===== src/rtl/riscv_pkg.sv =====
// Shared RISC-V core definitions: datapath width, reset vector and the
// fetch-queue entry layout.
package riscv_pkg;

  localparam int unsigned XLEN = 32;
  localparam logic [XLEN-1:0] RESET_VECTOR = 32'h8000_0000;

  typedef struct packed {
    logic [XLEN-1:0] pc;
    logic [XLEN-1:0] insn;
  } fetch_entry_t;

  function automatic logic [XLEN-1:0] seq_pc(input logic [XLEN-1:0] pc);
    return pc + XLEN'(4);
  endfunction

endpackage


===== src/rtl/fetch_fifo.sv =====
// Fetch queue storage: DEPTH-entry FIFO with synchronous flush that may
// accept a fresh entry in the same cycle as the flush.
module fetch_fifo #(
  parameter  int unsigned WIDTH = 64,
  parameter  int unsigned DEPTH = 4,
  localparam int unsigned AW    = $clog2(DEPTH),
  localparam int unsigned CW    = AW + 1
) (
  input  logic             clk,
  input  logic             reset_n,
  input  logic             flush,
  input  logic             push,
  input  logic [WIDTH-1:0] wdata,
  input  logic             pop,
  output logic [WIDTH-1:0] rdata,
  output logic [CW-1:0]    count
);

  logic [WIDTH-1:0] mem [DEPTH];
  logic [AW-1:0]    rd_ptr;
  logic [AW-1:0]    wr_ptr;
  logic [AW-1:0]    wr_idx;
  logic [CW-1:0]    cnt;
  logic             full;
  logic             empty;
  logic             do_push;
  logic             do_pop;

  assign full    = (cnt == CW'(DEPTH));
  assign empty   = (cnt == '0);
  assign do_push = push & (flush | ~full);
  assign do_pop  = pop & ~empty & ~flush;
  // A push during flush lands in slot 0 so the queue restarts from pointer 0.
  assign wr_idx  = flush ? '0 : wr_ptr;

  always_ff @(posedge clk) begin
    if (do_push) mem[wr_idx] <= wdata;
  end

  always_ff @(posedge clk or negedge reset_n) begin
    if (!reset_n) begin
      rd_ptr <= '0;
      wr_ptr <= '0;
      cnt    <= '0;
    end else if (flush) begin
      rd_ptr <= '0;
      wr_ptr <= do_push ? AW'(1) : '0;
      cnt    <= do_push ? CW'(1) : '0;
    end else begin
      if (do_push) wr_ptr <= wr_ptr + AW'(1);
      if (do_pop)  rd_ptr <= rd_ptr + AW'(1);
      case ({do_push, do_pop})
        2'b10:   cnt <= cnt + CW'(1);
        2'b01:   cnt <= cnt - CW'(1);
        default: cnt <= cnt;
      endcase
    end
  end

  assign rdata = mem[rd_ptr];
  assign count = cnt;

endmodule


===== src/rtl/stage_fetch_q.sv =====
// Instruction fetch stage: fetch PC, request generation and a decoupling
// queue of {pc, insn} entries feeding decode.
module stage_fetch_q
  import riscv_pkg::*;
#(
  parameter logic [31:0] RESET_PC = RESET_VECTOR,
  parameter int unsigned DEPTH    = 4
) (
  input  logic                   clk,
  input  logic                   reset_n,
  input  logic                   fe_enable,
  input  logic                   pc_wen,
  input  logic [31:0]            pc_in,
  output logic                   fe_req,
  output logic [31:0]            fe_addr,
  input  logic                   fe_ack,
  input  logic [31:0]            fe_data,
  input  logic                   de_stall,
  output logic                   de_valid,
  output logic [31:0]            de_insn,
  output logic [31:0]            de_pc,
  output logic [$clog2(DEPTH):0] fq_count
);

  localparam int unsigned CW = $clog2(DEPTH) + 1;

  logic [XLEN-1:0] pc;
  logic            push;
  logic            pop;
  fetch_entry_t    wr_entry;
  fetch_entry_t    head;

  assign fe_addr  = pc_wen ? pc_in : pc;
  // A redirect flushes the queue, so a full queue must not block its fetch.
  assign fe_req   = fe_enable & (pc_wen | (fq_count != CW'(DEPTH)));
  assign push     = fe_req & fe_ack;
  assign de_valid = (fq_count != '0);
  assign pop      = de_valid & ~de_stall & ~pc_wen;

  assign wr_entry.pc   = fe_addr;
  assign wr_entry.insn = fe_data;

  always_ff @(posedge clk or negedge reset_n) begin
    if (!reset_n)    pc <= RESET_PC;
    else if (push)   pc <= seq_pc(fe_addr);
    else if (pc_wen) pc <= pc_in;
  end

  fetch_fifo #(
    .WIDTH ($bits(fetch_entry_t)),
    .DEPTH (DEPTH)
  ) u_fifo (
    .clk     (clk),
    .reset_n (reset_n),
    .flush   (pc_wen),
    .push    (push),
    .wdata   (wr_entry),
    .pop     (pop),
    .rdata   (head),
    .count   (fq_count)
  );

  assign de_pc   = head.pc;
  assign de_insn = head.insn;

endmodule


===== config.mk =====
export PLATFORM = ihp-sg13g2
export DESIGN_NAME = stage_fetch_q
export DESIGN_NICKNAME = d
export VERILOG_FILES = /design/src/rtl/riscv_pkg.sv /design/src/rtl/fetch_fifo.sv /design/src/rtl/stage_fetch_q.sv
export SDC_FILE = /design/constraint.sdc
export NUM_CORES = 1
export LEC_CHECK = 0
export ABC_AREA = 1
export BUFFER_PORTS_ARGS = -buffer_cell sg13g2_buf_2
export CORE_ASPECT_RATIO = 0.5
export CORE_MARGIN = 30
export CORE_UTILIZATION = 55
export CTS_BUF_LIST = sg13g2_buf_16
export DETAILED_ROUTE_END_ITERATION = 10
export PLACE_DENSITY = 0.78
export SKIP_LAST_GASP = 1
export SLEW_MARGIN = 20
export SYNTH_ARGS = -nofsm -noshare
export SYNTH_HDL_FRONTEND = slang
export SYNTH_SLANG_ARGS = --single-unit

===== constraint.sdc =====
create_clock -name clk -period 2.2 [get_ports clk]
set_clock_uncertainty 0.15 [all_clocks]
set_input_delay 0.33 -clock clk [delete_from_list [all_inputs] [get_ports clk]]
set_output_delay 0.33 -clock clk [all_outputs]
set_load 0.02 [all_outputs]

# Yosys cells after proc, flatten, opt, wreduce, memory -nomap -nowiden
# Memory sizes are Yosys's and may differ from the RTL's.
# Cells that the tools add are included.
op_classes:
  eq_ne: 4
  bitwise_logic: 13
  n_reduce_logical: 5
  muxes: 13
  mul: 0
  shift: 0
  div_mod_pow: 0
  add_sub_neg: 5
  n_lt_le_gt_ge: 0
op_table:
  columns: ["cell", "n"]
  rows:
  - ["$mux W32", 2]
  - ["$add A32 B3 Y32 const B", 1]
  - ["$mux W2", 5]
  - ["$and A1 B1 Y1", 7]
  - ["$pmux W3 S2", 1]
  - ["$reduce_bool A3 Y1", 2]
  - ["$add A2 B1 Y2 const B", 2]
  - ["$mux W1", 4]
  - ["$not A1 Y1", 4]
  - ["$reduce_bool A2 Y1", 2]
  - ["$add A3 B1 Y3 const B", 1]
  - ["$eq A3 B3 Y1 const B", 1]
  - ["$logic_not A3 Y1", 1]
  - ["$mux W3", 1]
  - ["$ne A3 B3 Y1 const B", 1]
  - ["$sub A3 B1 Y3 const B", 1]
  - ["$eq A2 B1 Y1 const B", 1]
  - ["$eq A2 B2 Y1 const B", 1]
  - ["$or A1 B1 Y1", 2]
totals:
  latchBits: 0
  word_cells: 45
  out_inout_bits: 101
  rom_bits: 0
  n_memories: 1
  ramBits: 256
  reg_bits: 39
memory_table:
  columns: ["memory", "words", "word_bits", "rd", "rd_ports_with_merged_regs", "write_ports", "line_no", "text"]
  rows:
  - ["u_fifo.mem", 4, 64, 1, 0, 1, "fetch_fifo.sv:19", "logic [WIDTH-1:0] mem [DEPTH];"]

# Longest topological paths before layout
# Gate-level depths: netlist of the first run.
depth:
  word_depth: 8
  depth_mapped: 15

# Modules after synthesis
# Synthesis of the first run repeated with hierarchy kept, for this count alone.
hier_totals:
  cells_unflattened: 1559
  hier_area_um2: 25497.2
by_module_without_submodules:
  columns: ["module", "cells_each", "area_per_inst_um2", "n_inst"]
  rows:
  - ["fetch_fifo", 1321, 21991.7, 1]
  - ["stage_fetch_q", 238, 3505.4, 1]

# Least setup slack after synthesis of the first run
# OpenSTA, ideal clock, no wires.
synth_timing:
  path_type: "input to register"
  start: "in pc_wen"
  end: "reg pc[30]"
  n_path_buf: 3
  required_ns: 1.924
  arrival_time_ns: 1.567
  path_slack_ns: 0.358
  setup_ns: 0.126
  stages: 11
  cell_sequence: "buf_16 -> buf_16 -> buf_8 -> o21ai_1 -> nand4_1 -> nor3_2 -> nand2_2 -> nor2_2 -> nand2_2 -> nor2_2 -> xnor2_1"
synth_between:
  elab_cells_between_ends: 6
synth_lines:
  columns: ["element", "line_no", "text"]
  rows:
  - ["from (decl)", "stage_fetch_q.sv:12", "input logic pc_wen,"]
  - ["$mux W32", null, null]
  - ["named net fe_addr[22]", "stage_fetch_q.sv:15", "output logic [31:0] fe_addr,"]
  - ["$add A32 B3 Y32", "riscv_pkg.sv:14", "return pc + XLEN'(4);"]
  - ["$mux W32", "stage_fetch_q.sv:45", "else if (push) pc <= seq_pc(fe_addr);"]
  - ["to (signal assigned)", "stage_fetch_q.sv:45", null]
  - ["to (signal assigned)", "stage_fetch_q.sv:46", "else if (pc_wen) pc <= pc_in;"]
  - ["to (decl)", "stage_fetch_q.sv:27", "logic [XLEN-1:0] pc;"]
# The timed path passes the listed nets, and every way through them passes these cells.
# A chain may end at the register's enable or synchronous reset.

# Final worst setup path of the first run
layout_timing:
  start: "in pc_wen"
  end: "out fe_addr[25]"
layout_between:
  elab_chain_len: 1
layout_lines:
  columns: ["element", "line_no"]
  rows:
  - ["$mux W32", null]
  - ["to (decl)", "stage_fetch_q.sv:15"]
# No other way between the ends.

==> impl_results.md, run 1 <==
- GPL Wtd Cong: a little under 0.5
- # H-tree levels: 3
- CP required: ~1700 ps
- Post-Syn Instances: 1,509
- NumNets Final: 2,131
- Setup crit start kind: input port
- Grt ovf: 0
- R2r setup slk: 460 ps
- Outcome: completed
- Post-CTS Setup Bufs: 0
- Metal4 WL: 1463 µm
- Clock Path Buffers: 3
- # DRC: 0
- Maxcap violations: 0
- CP Capture Point: fe_addr[25]
- Reg2Reg Depth: 9
- RR Endpoint: pc[25]
- Largest net degree at the start of global routing: 9
- Via count: roughly 11k
- TritonRoute pass-1 iters: 4
- Synth Warn #: 1
- TritonCTS Buffers: 46
- Vias in the first global route: 11.49k
- Crit path max fanout: 8
- Die Span Y: 211.3 µm
- Post-DP HPWL: 40,590 µm
- Final core occ: 0.7044
- Initial Utilization: 0.5659
- Highest clock rate: 0.4924 GHz
- Worst r2r src: pc[2]
- Netlist Area Pre-Place: 25,190 µm²
- Pleak: 1026 nW
- #FFs+latches synth: a little under 300
- CTS tree: built
- # Taps: 0
- Commonest non-fill, non-tap cell in the layout: nand2_1
- Core region area: approximately 45,000 µm²
- Routed Antenna Nets: 0
- Clock Pin Slew Worst Setup and Hold Paths: 20 ps
- TNS Setup: 0 ps
- First-pass GRT wire length: 78,490 µm
- Hold-fix buffers, CTS: 0
- Die area: 76,630 µm²
- Root Buffer: buf_16
- Setup violations, final: 0
- IO buf count: between 150 and 200
- DIE WIDTH: roughly 360 µm
- Worst Max-Slew Pin Slew: roughly 300 ps
- # clock sinks: 295
- Type of the most critical hold path: reg -> reg
- Initial antenna violation count: 0
- Antenna cells: 0
- IR drop worst, VDD: 0.01206 V
- WL Metal2: 29,930 µm
- Worst Setup SP: pc_wen
- P&R area growth vs syn: 24.49%
- Drt via density: 5.542
- Most frequent cells in the layout: nand2_1 (380), dfrbpq_1 (295), tiehi (256)
- Share of post-route cells with drive strength above 1: 0.1367
- Arr. time, crit path: 1550 ps
- Io pins: 171
- DR WL/cell: 25.24 µm
- Relative slew slack: 0.8818
- Post_cts resized: 0
- Worst setup EP type: output port
- Detailed router's first-iteration violation count: 564
- PwrDens: about 600 nW/µm²
- RSZ-0062 raised after global routing: no
- Minimum clock period: 2031 ps
- Wire length on Metal3: ~21,000 µm
- Cell Rows: 39
- CP Class: in -> out
- Average size of a mapped cell: approximately 17 µm²
- Gr usage total: 0.08563
- Unique masters post-synth: 31
- Max-fanout violation count: 0
- Max-slew violation count: 0
- Seq/Total Area, Yosys: 0.5739
- Clock Latency Late Sink: between 200 and 300 ps
- Tcrit/Tclk final: 0.9231
- Final hold viol count: 0
- Final wirelength: 52,070 µm
## layer usage
layer | vias up | part of all wire | track usage
Metal1 | 6088 | - | -
Metal2 | 5123 | 0.57 | 0.2242
Metal3 | 223 | 0.40 | 0.1262
Metal4 | 0 | 0.028 | 0.002699
Metal5 | - | 0 | 0
## where the power goes
part / switching [mW] / internal, mW
combinational: 2.54 / 1.54
clock: 1.60 / 3.24
sequential: 0.511 / 9.32
## worst min-delay path by stage
| stage | from | to | depth (start not counted) |
|---|---|---|---|
| 2_1_floorplan | u_fifo.mem[0][0] | u_fifo.mem[0][0] | 2 |
| 3_3_place_gp | u_fifo.mem[2][12] | u_fifo.mem[2][12] | 2 |
| 3_5_place_dp | u_fifo.mem[2][9] | u_fifo.mem[2][9] | 2 |
| 4_1_cts | fe_data[9] | u_fifo.mem[2][9] | 3 |
| 5_1_grt | fe_data[12] | u_fifo.mem[2][12] | 3 |
| 6_report | u_fifo.mem[1][56] | u_fifo.mem[1][56] | 2 |
## synthesized netlist by cell type (all sizes together)
master / instances / area [µm²]
o21ai: 234 / 2123
and3: 1 / 12.70
mux2: 44 / 798.3
a22oi: 64 / 694.3
nand3: 8 / 72.58
buf: 128 / 1196
and2: 1 / 9.072
a21oi: 144 / 1312
xnor2: 15 / 217.7
nand2b: 30 / 272.2
a21o: 1 / 12.70
xor2: 4 / 58.06
inv: 84 / 468.1
nor2: 42 / 323.0
nor3: 12 / 152.4
nand4: 6 / 65.32
nor2b: 5 / 48.99
tiehi: 1 / 7.258
nand2: 388 / 2845
nor4: 2 / 43.55
dfrbpq: 295 / 14450
## cell type report
| class | count | area [µm²] |
|---|---|---|
| sequential | 295 | 14450 |
| fill | 2090 | 13160 |
| multi-input combinational | 1001 | 9063 |
| timing repair buffer | 377 | 3284 |
| clock buffer | 49 | 2223 |
| tie | 256 | 1858 |
| inverter | 84 | 468.1 |
| clock inverter | 1 | 5.443 |
## flip-flops by register name (all words and copies together) (netlist names)
| name | count |
|---|---|
| u_fifo.mem | 256 |
| pc | 32 |
| u_fifo.count | 3 |
| u_fifo.rd_ptr | 2 |
| u_fifo.wr_ptr | 2 |
## kinds of logic after synthesis
kind of cell | Yosys count | synth area share
other | 1 | 0.0002882
buffers and inverters | 212 | 0.06607
and+or+nand+nor | 495 | 0.1527
xor gates and xnor gates | 19 | 0.01095
AOI/OAI and AO/OA | 443 | 0.1645
DFF | 295 | 0.5739
muxes | 44 | 0.03170
## stage by stage
| step | cells | power (mW) | setup WS, ps | area (µm²) | hold WS [ps] |
|---|---|---|---|---|---|
| after floorplan | 1764 | 12.25 | 357.5 | 27040 | 118.0 |
| after global placement | 2013 | 13.87 | 160.2 | 29120 | 126.9 |
| after detailed placement | 2013 | 13.99 | 117.4 | 29120 | 131.5 |
| after CTS | 2063 | 18.85 | 164.7 | 31350 | 105.1 |
| after global routing | 2063 | 19.53 | 17.77 | 31350 | 127.1 |
| final | 2063 | 18.75 | 169.2 | 31350 | 136.4 |
## worst max-delay path: stages
cell and delay, ps:
buf_2 90, buf_8 100, buf_2 110, buf_1 180, buf_1 210, nand2b_1 100, nand2b_1 70, buf_1 190
inv_1 60, buf_2 100
Note: power is estimated with default switching activity, not from simulation.
==> run 2, diff against run 1 <==
--- a/config.mk
+++ b/config.mk
@@ -12,9 +12,11 @@
 export CORE_UTILIZATION = 55
 export CTS_BUF_LIST = sg13g2_buf_16
 export DETAILED_ROUTE_END_ITERATION = 10
+export GPL_TIMING_DRIVEN = 0
 export PLACE_DENSITY = 0.78
 export SKIP_LAST_GASP = 1
 export SLEW_MARGIN = 20
 export SYNTH_ARGS = -nofsm -noshare
 export SYNTH_HDL_FRONTEND = slang
+export SYNTH_HIERARCHICAL = 1
 export SYNTH_SLANG_ARGS = --single-unit
==> run 2 against run 1 <==
  * Final area is 2.9% higher
  * Sequential power is 6.4% lower
  * Wire length grew 19%
  * Critical path depth rose by 2
  * Synthesized cell count is 3.3% higher
  * Largest power group unchanged
  * Global-route usage increased by 1.6 points
  * Fmax fell by 4.4%
  * Total power shrank 12%
  * Worst setup slack worse by 94 ps
  * Sequential share of layout area fell by 1.3 points
  * Non-clock buffer count is 31 higher
  * Core utilization decreased by 0.19 points
==> impl_results.md, run 2 <==
- Outcome: completed
- Filler cells: 2,146 (+2.7%)
- Post-DP HPWL: 47,240 µm (+16%)
- Die area: 77,370 µm² (+0.97%)
- IO buf count: 170 (unchanged)
- Type of the most critical hold path: reg -> reg
- Antenna cells: 0 (unchanged)
- Max reg flops: 256 (unchanged)
- Initial Utilization: 0.5551 (-0.01080)
- P&R area growth vs syn: 26.56%
- TritonCTS Buffers: 46 (unchanged)
- Largest net degree at the start of global routing: 9 (unchanged)
- Final worst setup slack: 75.49 ps (-93.66 ps)
- Finished Layout Cells: 2,161 (+4.8%)
- GPL Wtd Cong: 0.4862 (+0.66%)
- # Taps: 0 (unchanged)
- Final core occ: 0.7025 (-0.001927)
- Max-slew violation count: 0 (unchanged)
- Netlist Area Pre-Place: 25,500 µm² (+1.2%)
- Tcrit/Tclk final: 0.9657 (+0.04257)
- Minimum clock period: 2125 ps (+93.66 ps)
- PwrDens: 510.8 nW/µm² (-15%)
- Setup violations, final: 0 (unchanged)
- Most frequent cells in the layout: nand2_1 (425), dfrbpq_1 (293), o21ai_1 (266)
- Most flop-heavy register: u_fifo/mem
- Most numerous cell in the Yosys netlist: nand2_1
- Via count: 12.33k (+7.9%)
- DIE WIDTH: 364.5 µm (+0.52%)
- Pleak: 1074 nW (+4.6%)
- Top cells by area, synth: dfrbpq_1 (57%), nand2_1 (12%), o21ai_1 (9.5%), a21oi_1 (4.9%), a22oi_1 (2.7%)
- Relative slew slack: 0.8534 (-0.02838)
- DR WL/cell: 28.70 µm (+14%)
- Die Span Y: 212.3 µm (+0.44%)
- CTS tree: built
- Gr usage total: 0.1019 (+0.01626)
- Final wirelength: 62,020 µm (+19%)
- Worst slack, placed: -876.8 ps (-994.2 ps)
- # clock sinks: 295 (unchanged)
- # DRC: 0 (unchanged)
- Clock Latency Late Sink: 260 ps (about the same)
- Post-Syn Instances: 1,559 (+3.3%)
- Share of post-route cells with drive strength above 1: 0.1745 (+0.03776)
- IR drop worst, VDD: 0.01493 V (+24%)
- Vias in the first global route: 12.63k (+9.9%)
- Arr. time, crit path: 1640 ps (+90 ps)
- Crit path max fanout: 8 (unchanged)
- Clock Path Buffers: 3 (unchanged)
- Drt via density: 5.708 (+3.0%)
- Cell Area, Placed: 29,710 µm² (+2.0%)
- Grt ovf: 0 (unchanged)
- Final instance area: 32,270 µm² (+2.9%)
- Setup crit start kind: input port
- Worst setup EP type: output port
- Worst Max-Slew Pin Slew: 367.5 ps (+71.16 ps)
- Detailed router's first-iteration violation count: 699 (+24%)
- Highest clock rate: 0.4707 GHz (-4.4%)
- CP Class: in -> out
- CP required: 1720 ps (about the same)
- Tot Pwr: 16.48 mW (-12%)
- Dpl cells: 2,096 (+4.1%)
- Io pins: 171 (unchanged)
- Initial antenna violation count: 0 (unchanged)
- Average size of a mapped cell: 16.36 µm² (-2.0%)
- Cell Rows: 40 (+2.6%)
- Yosys top cell area share: 0.5668 (-0.007065)
- Post-synth top flop: dfrbpq_1
- Final hold viol count: 0 (unchanged)
- Routed Antenna Nets: 0 (unchanged)
- Clock Pin Slew Worst Setup and Hold Paths: 20 ps (about the same)
- Synth cell count leaders: nand2_1 (426), dfrbpq_1 (295), o21ai_1 (266), a21oi_1 (138), inv_1 (105)
- TritonRoute pass-1 iters: 4 (unchanged)
- Root Buffer: buf_16
- Synth Warn #: 4 (+3)
- Leading area contributor after synthesis: dfrbpq_1
- First-pass GRT wire length: 92,500 µm (+18%)
- # H-tree levels: 3 (unchanged)
- Core region area: 45,940 µm² (+3.2%)
- RSZ-0062 raised after global routing: yes
- #FFs+latches synth: 295 (unchanged)
- Commonest non-fill, non-tap cell in the layout: nand2_1
- Maxcap violations: 0 (unchanged)
- Seq/Total Area, Yosys: 0.5668 (-0.007065)
- Max-fanout violation count: 0 (unchanged)
- Unique masters post-synth: 28 (-9.7%)
- NumNets Final: 2,229 (+4.6%)
-- run 2: cell types whose count changed after synthesis, sizes merged, moves of 3 or more --
cell    change
nor2        -4
buf        -17
nand2      +38
mux2       -38
inv        +23
o21ai      +32
a21oi       -5
nand2b     +11
nand3       +7
xnor2       +3
-- run 2: final cells by class --
cell class,count,area (µm²),area share
repair buffers,297,2638,0.08175
tie cells,256,1858,0.05757
clock inverters,1,5.443,0.0001687
flip-flops and latches,295,14460,0.4479
plain buffers,111,1497,0.04638
multi-input cells,1045,9003,0.2790
clock buffers,49,2223,0.06887
inverters,107,593.3,0.01838
-- run 2: kinds of logic (layout without fill, tap and decap cells) --
group                  after synthesis  in the layout  share of synthesized area
flip-flops                         295            295                     0.5668
buffers and inverters              218            565                    0.08084
AO/OA/AOI/OAI                      469            469                     0.1715
multiplexers                         6              6                   0.004270
other                                1            256                  0.0002846
XOR/XNOR                            22             22                    0.01252
AND/OR/NAND/NOR                    548            548                     0.1637
-- run 2: repair_timing --
item	in CTS	in global routing
pin swaps	1	5
hold endpoints to repair	0	0
resized for setup	34	51
hold buffers	0	0
setup endpoints to repair	260	265
setup buffers	4	11
-- run 2: through the flow --
step / TNS [ps] / hold WS (ps)
2_1_floorplan: 0 / 116.8
6_report: 0 / 135.5
4_1_cts: 0 / 112.0
5_1_grt: -675.9 / 118.0
3_3_place_gp: -1703 / 126.7
3_5_place_dp: -76960 / 130.7
-- run 2: critical path: stages --
cell and delay, ps:
buf_4 100, buf_16 80, buf_4 110, buf_16 80, buf_4 110, buf_8 90, buf_4 110, buf_8 80
buf_4 110, buf_8 100, mux2_2 210, buf_2 120
-- run 2: path summary, 6_finish.rpt --
check | startpoint | endpoint | slack, ps | cells past startpoint
hold reg to reg | u_fifo/mem[2][14] | u_fifo/mem[2][14] | 140 | 2
hold / removal | u_fifo/mem[2][14] | u_fifo/mem[2][14] | 140 | 2
min in group asynchronous | reset_n | pc[31] | 380 | 2
setup reg to reg | u_fifo/count[0] | u_fifo/mem[3][30] | 120 | 15
setup / recovery | pc_wen | fe_addr[30] | 80 | 12
max in group asynchronous | reset_n | pc[5] | 940 | 4
-- run 2: metal layers --
layer,up-vias,global-route usage,routed length (µm)
Metal1,6318,-,-
Metal2,5653,0.2575,33610
Metal3,361,0.1580,25950
Metal4,2,0.002683,2431
Metal5,-,0,25
-- run 2: power breakdown --
group / internal (mW) / total [mW] / switching (mW)
clock network: 3.24 / 4.86 / 1.61
logic: 0.909 / 2.42 / 1.52
registers: 8.82 / 9.20 / 0.389
==> run 3, diff against run 2 <==
--- a/config.mk
+++ b/config.mk
@@ -14,9 +14,9 @@
 export DETAILED_ROUTE_END_ITERATION = 10
 export GPL_TIMING_DRIVEN = 0
 export PLACE_DENSITY = 0.78
+export SETUP_SLACK_MARGIN = 0.3
 export SKIP_LAST_GASP = 1
 export SLEW_MARGIN = 20
 export SYNTH_ARGS = -nofsm -noshare
 export SYNTH_HDL_FRONTEND = slang
-export SYNTH_HIERARCHICAL = 1
 export SYNTH_SLANG_ARGS = --single-unit
==> run 3 against run 2 <==
  * Wire length increased by 0.66%
  * Sequential power increased by 7.0%
  * Cell count decreased by 2.3%
  * Critical path depth increased by 3
  * Critical endpoint is now pc[30]
  * Via count decreased by 0.49%
  * Non-clock buffer count increased by 18
  * Final area increased by 1.1%
  * Sequential share of layout area decreased by 0.48 points
  * Total power increased by 18%
  * Combinational power increased by 94%
  * Die area decreased by 0.96%
  * Register-to-register slack improved by 270 ps
==> impl_results.md, run 3 (synthesis results as in run 1) <==
- IO buf count: 169 (-0.59%)
- Largest net degree at the start of global routing: 9 (unchanged)
- Outcome: completed
- IR drop worst, VDD: 0.03240 V (+120%)
- CP Class: in -> reg
- Switching power: 4.945 mW (+41%)
- Via count: 12.27k (-0.49%)
- CP required: 2180 ps (+460 ps)
- HP Start: u_fifo.mem[2][9]
- Switching Fraction: 0.2549 (+0.04146)
- # Taps: 0 (unchanged)
- Minimum clock period: 1881 ps (-244.0 ps)
- Vias in the first global route: 12.26k (-2.9%)
- Clock Pin Slew Worst Setup and Hold Paths: 20 ps (about the same)
- Worst Setup SP: pc_wen
- Tot Pwr: 19.40 mW (+18%)
- DR WL/cell: 29.56 µm (+3.0%)
- TritonCTS Buffers: 46 (unchanged)
- Commonest non-fill, non-tap cell in the layout: nand2_1
- Clock Path Buffers: 3 (unchanged)
- Post-DP HPWL: 46,250 µm (-2.1%)
- Pleak: 999.7 nW (-6.9%)
- Die area: 76,630 µm² (-0.96%)
- Internal: 14.45 mW (+11%)
- DIE WIDTH: 362.6 µm (-0.52%)
- Setup crit start kind: input port
- Clock Latency Late Sink: 270 ps (about the same)
- Hold-fix buffers, CTS: 0 (unchanged)
- Final hold viol count: 0 (unchanged)
- Clock power share: 0.251 (-0.044)
- Maxcap violations: 0 (unchanged)
- Share of post-route cells with drive strength above 1: 0.1832 (+0.008782)
- Setup violations, final: 0 (unchanged)
- GPL Wtd Cong: 0.4818 (-0.90%)
- Filler cells: 1,899 (-12%)
- Grt ovf: 0 (unchanged)
- Cell Rows: 39 (-2.5%)
- Register share of total power: 0.507 (-0.051)
- Core region area: 44,510 µm² (-3.1%)
- CTS tree: built
- TritonRoute pass-1 iters: 5 (+1)
- Final worst setup slack: 319.5 ps (+244.0 ps)
- Die Span Y: 211.3 µm (-0.44%)
- Io pins: 171 (unchanged)
- Type of the most critical hold path: reg -> reg
- Routed Antenna Nets: 0 (unchanged)
- Initial Utilization: 0.5659 (+0.01080)
- # H-tree levels: 3 (unchanged)
- Max-slew violation count: 0 (unchanged)
- Worst slack, placed: -678.7 ps (+198.1 ps)
- Arr. time, crit path: 1860 ps (+220 ps)
- TNS Setup: 0 ps (unchanged)
- First-pass GRT wire length: 91,710 µm (-0.86%)
- Root Buffer: buf_16
- Most flop-heavy register: u_fifo.mem
- Combinational group share of total power: 0.242 (+0.095)
- Most frequent cells in the layout: nand2_1 (380), dfrbpq_1 (292), tiehi (256)
- # DRC: 0 (unchanged)
- # clock sinks: 295 (unchanged)
- Worst r2r src: u_fifo.count[2]
- Antenna cells: 0 (unchanged)
- Relative slew slack: 0.8411 (-0.01238)
- NumNets Final: 2,180 (-2.2%)
- PwrDens: 594.6 nW/µm² (+16%)
- Gr usage total: 0.1024 (+0.0005029)
- Detailed router's first-iteration violation count: 750 (+7.3%)
- Tcrit/Tclk final: 0.8548 (-0.1109)
- Final wirelength: 62,430 µm (+0.66%)
- RSZ-0062 raised after global routing: yes
- Highest clock rate: 0.5318 GHz (+13%)
- P&R area growth vs syn: 29.54%
- Max-fanout violation count: 0 (unchanged)
- Drt via density: 5.811 (+1.8%)
- Worst setup EP type: flop
- Worst Max-Slew Pin Slew: 398.5 ps (+31.03 ps)
- Crit path max fanout: 8 (unchanged)
- Initial antenna violation count: 0 (unchanged)
- Max reg flops: 256 (unchanged)
==> run 3: cell count changes in the layout (fill, tap and decap cells not counted), sizes merged, moves of 2 or more <==
| cell | change |
|---|---|
| buf | +18 |
| nand2b | -11 |
| nor2b | -2 |
| xnor2 | -3 |
| a21oi | +5 |
| o21ai | -32 |
| nand3 | -7 |
| and2 | -2 |
| nand2 | -38 |
| nor2 | +4 |
| inv | -23 |
| mux2 | +38 |
==> run 3: what timing repair did <==
item,CTS,global route
setup buffers,8,12
pin swaps,8,15
setup endpoints to repair,307,185
gates resized for setup,128,70
==> run 3: final cells by class <==
| type | count | area [µm²] | share of cell area |
|---|---|---|---|
| flip-flops and latches | 295 | 14460 | 0.4431 |
| multi-input cells | 1001 | 9083 | 0.2784 |
| repair buffers | 298 | 3202 | 0.09815 |
| clock buffers | 49 | 2223 | 0.06812 |
| tie cells | 256 | 1858 | 0.05695 |
| plain buffers | 128 | 1325 | 0.04060 |
| inverters | 84 | 473.6 | 0.01451 |
| clock inverters | 1 | 5.443 | 0.0001668 |
==> run 3: layer usage <==
metal   track usage  up-vias  wire length [µm]
Metal4     0.003471        5              3197
Metal2       0.2634     5621             33990
Metal3       0.1544      447             25200
Metal1            -     6200                 -
Metal5            0        -                37
==> run 3: path summary, 6_finish.rpt <==
kind                                     end  slack, ps  depth (start not counted)
setup reg to reg           u_fifo.mem[0][29]        390                         15
hold / removal              u_fifo.mem[2][9]        140                          2
max in group asynchronous             pc[13]        640                          5
min in group asynchronous             pc[24]        360                          2
hold reg to reg             u_fifo.mem[2][9]        140                          2
setup / recovery                      pc[30]        320                         15
==> run 3: metrics by stage <==
stage,hold slack [ps],utilization,instance area (µm²),cells
after floorplan,118.0,-,27040,1764
after global placement,127.0,0.6419,28570,1933
after detailed placement,131.0,0.6597,29360,2042
after CTS,103.9,0.7226,32160,2100
after global routing,110.4,0.7330,32630,2112
final,135.1,0.7330,32630,2112
==> run 3: critical path, cell delays in order <==
cell and delay [ps]:
buf_16 70, buf_16 70, buf_8 90, buf_16 80, buf_2 100, o21ai_1 110, buf_4 120, buf_4 120
nand4_1 170, nor3_2 150, nand2_2 90, nor2_2 90, nand2_2 100, nor2_2 90, xnor2_1 100
==> run 3: power groups by stage <==
stage	combinational, mW	sequential [mW]	clock (mW)
after floorplan	2.53	9.72	0
after global placement	4.02	9.81	0
after detailed placement	4.24	9.85	0
after CTS	4.52	9.81	4.86
after global routing	5.13	9.93	5.04
final	4.69	9.84	4.87
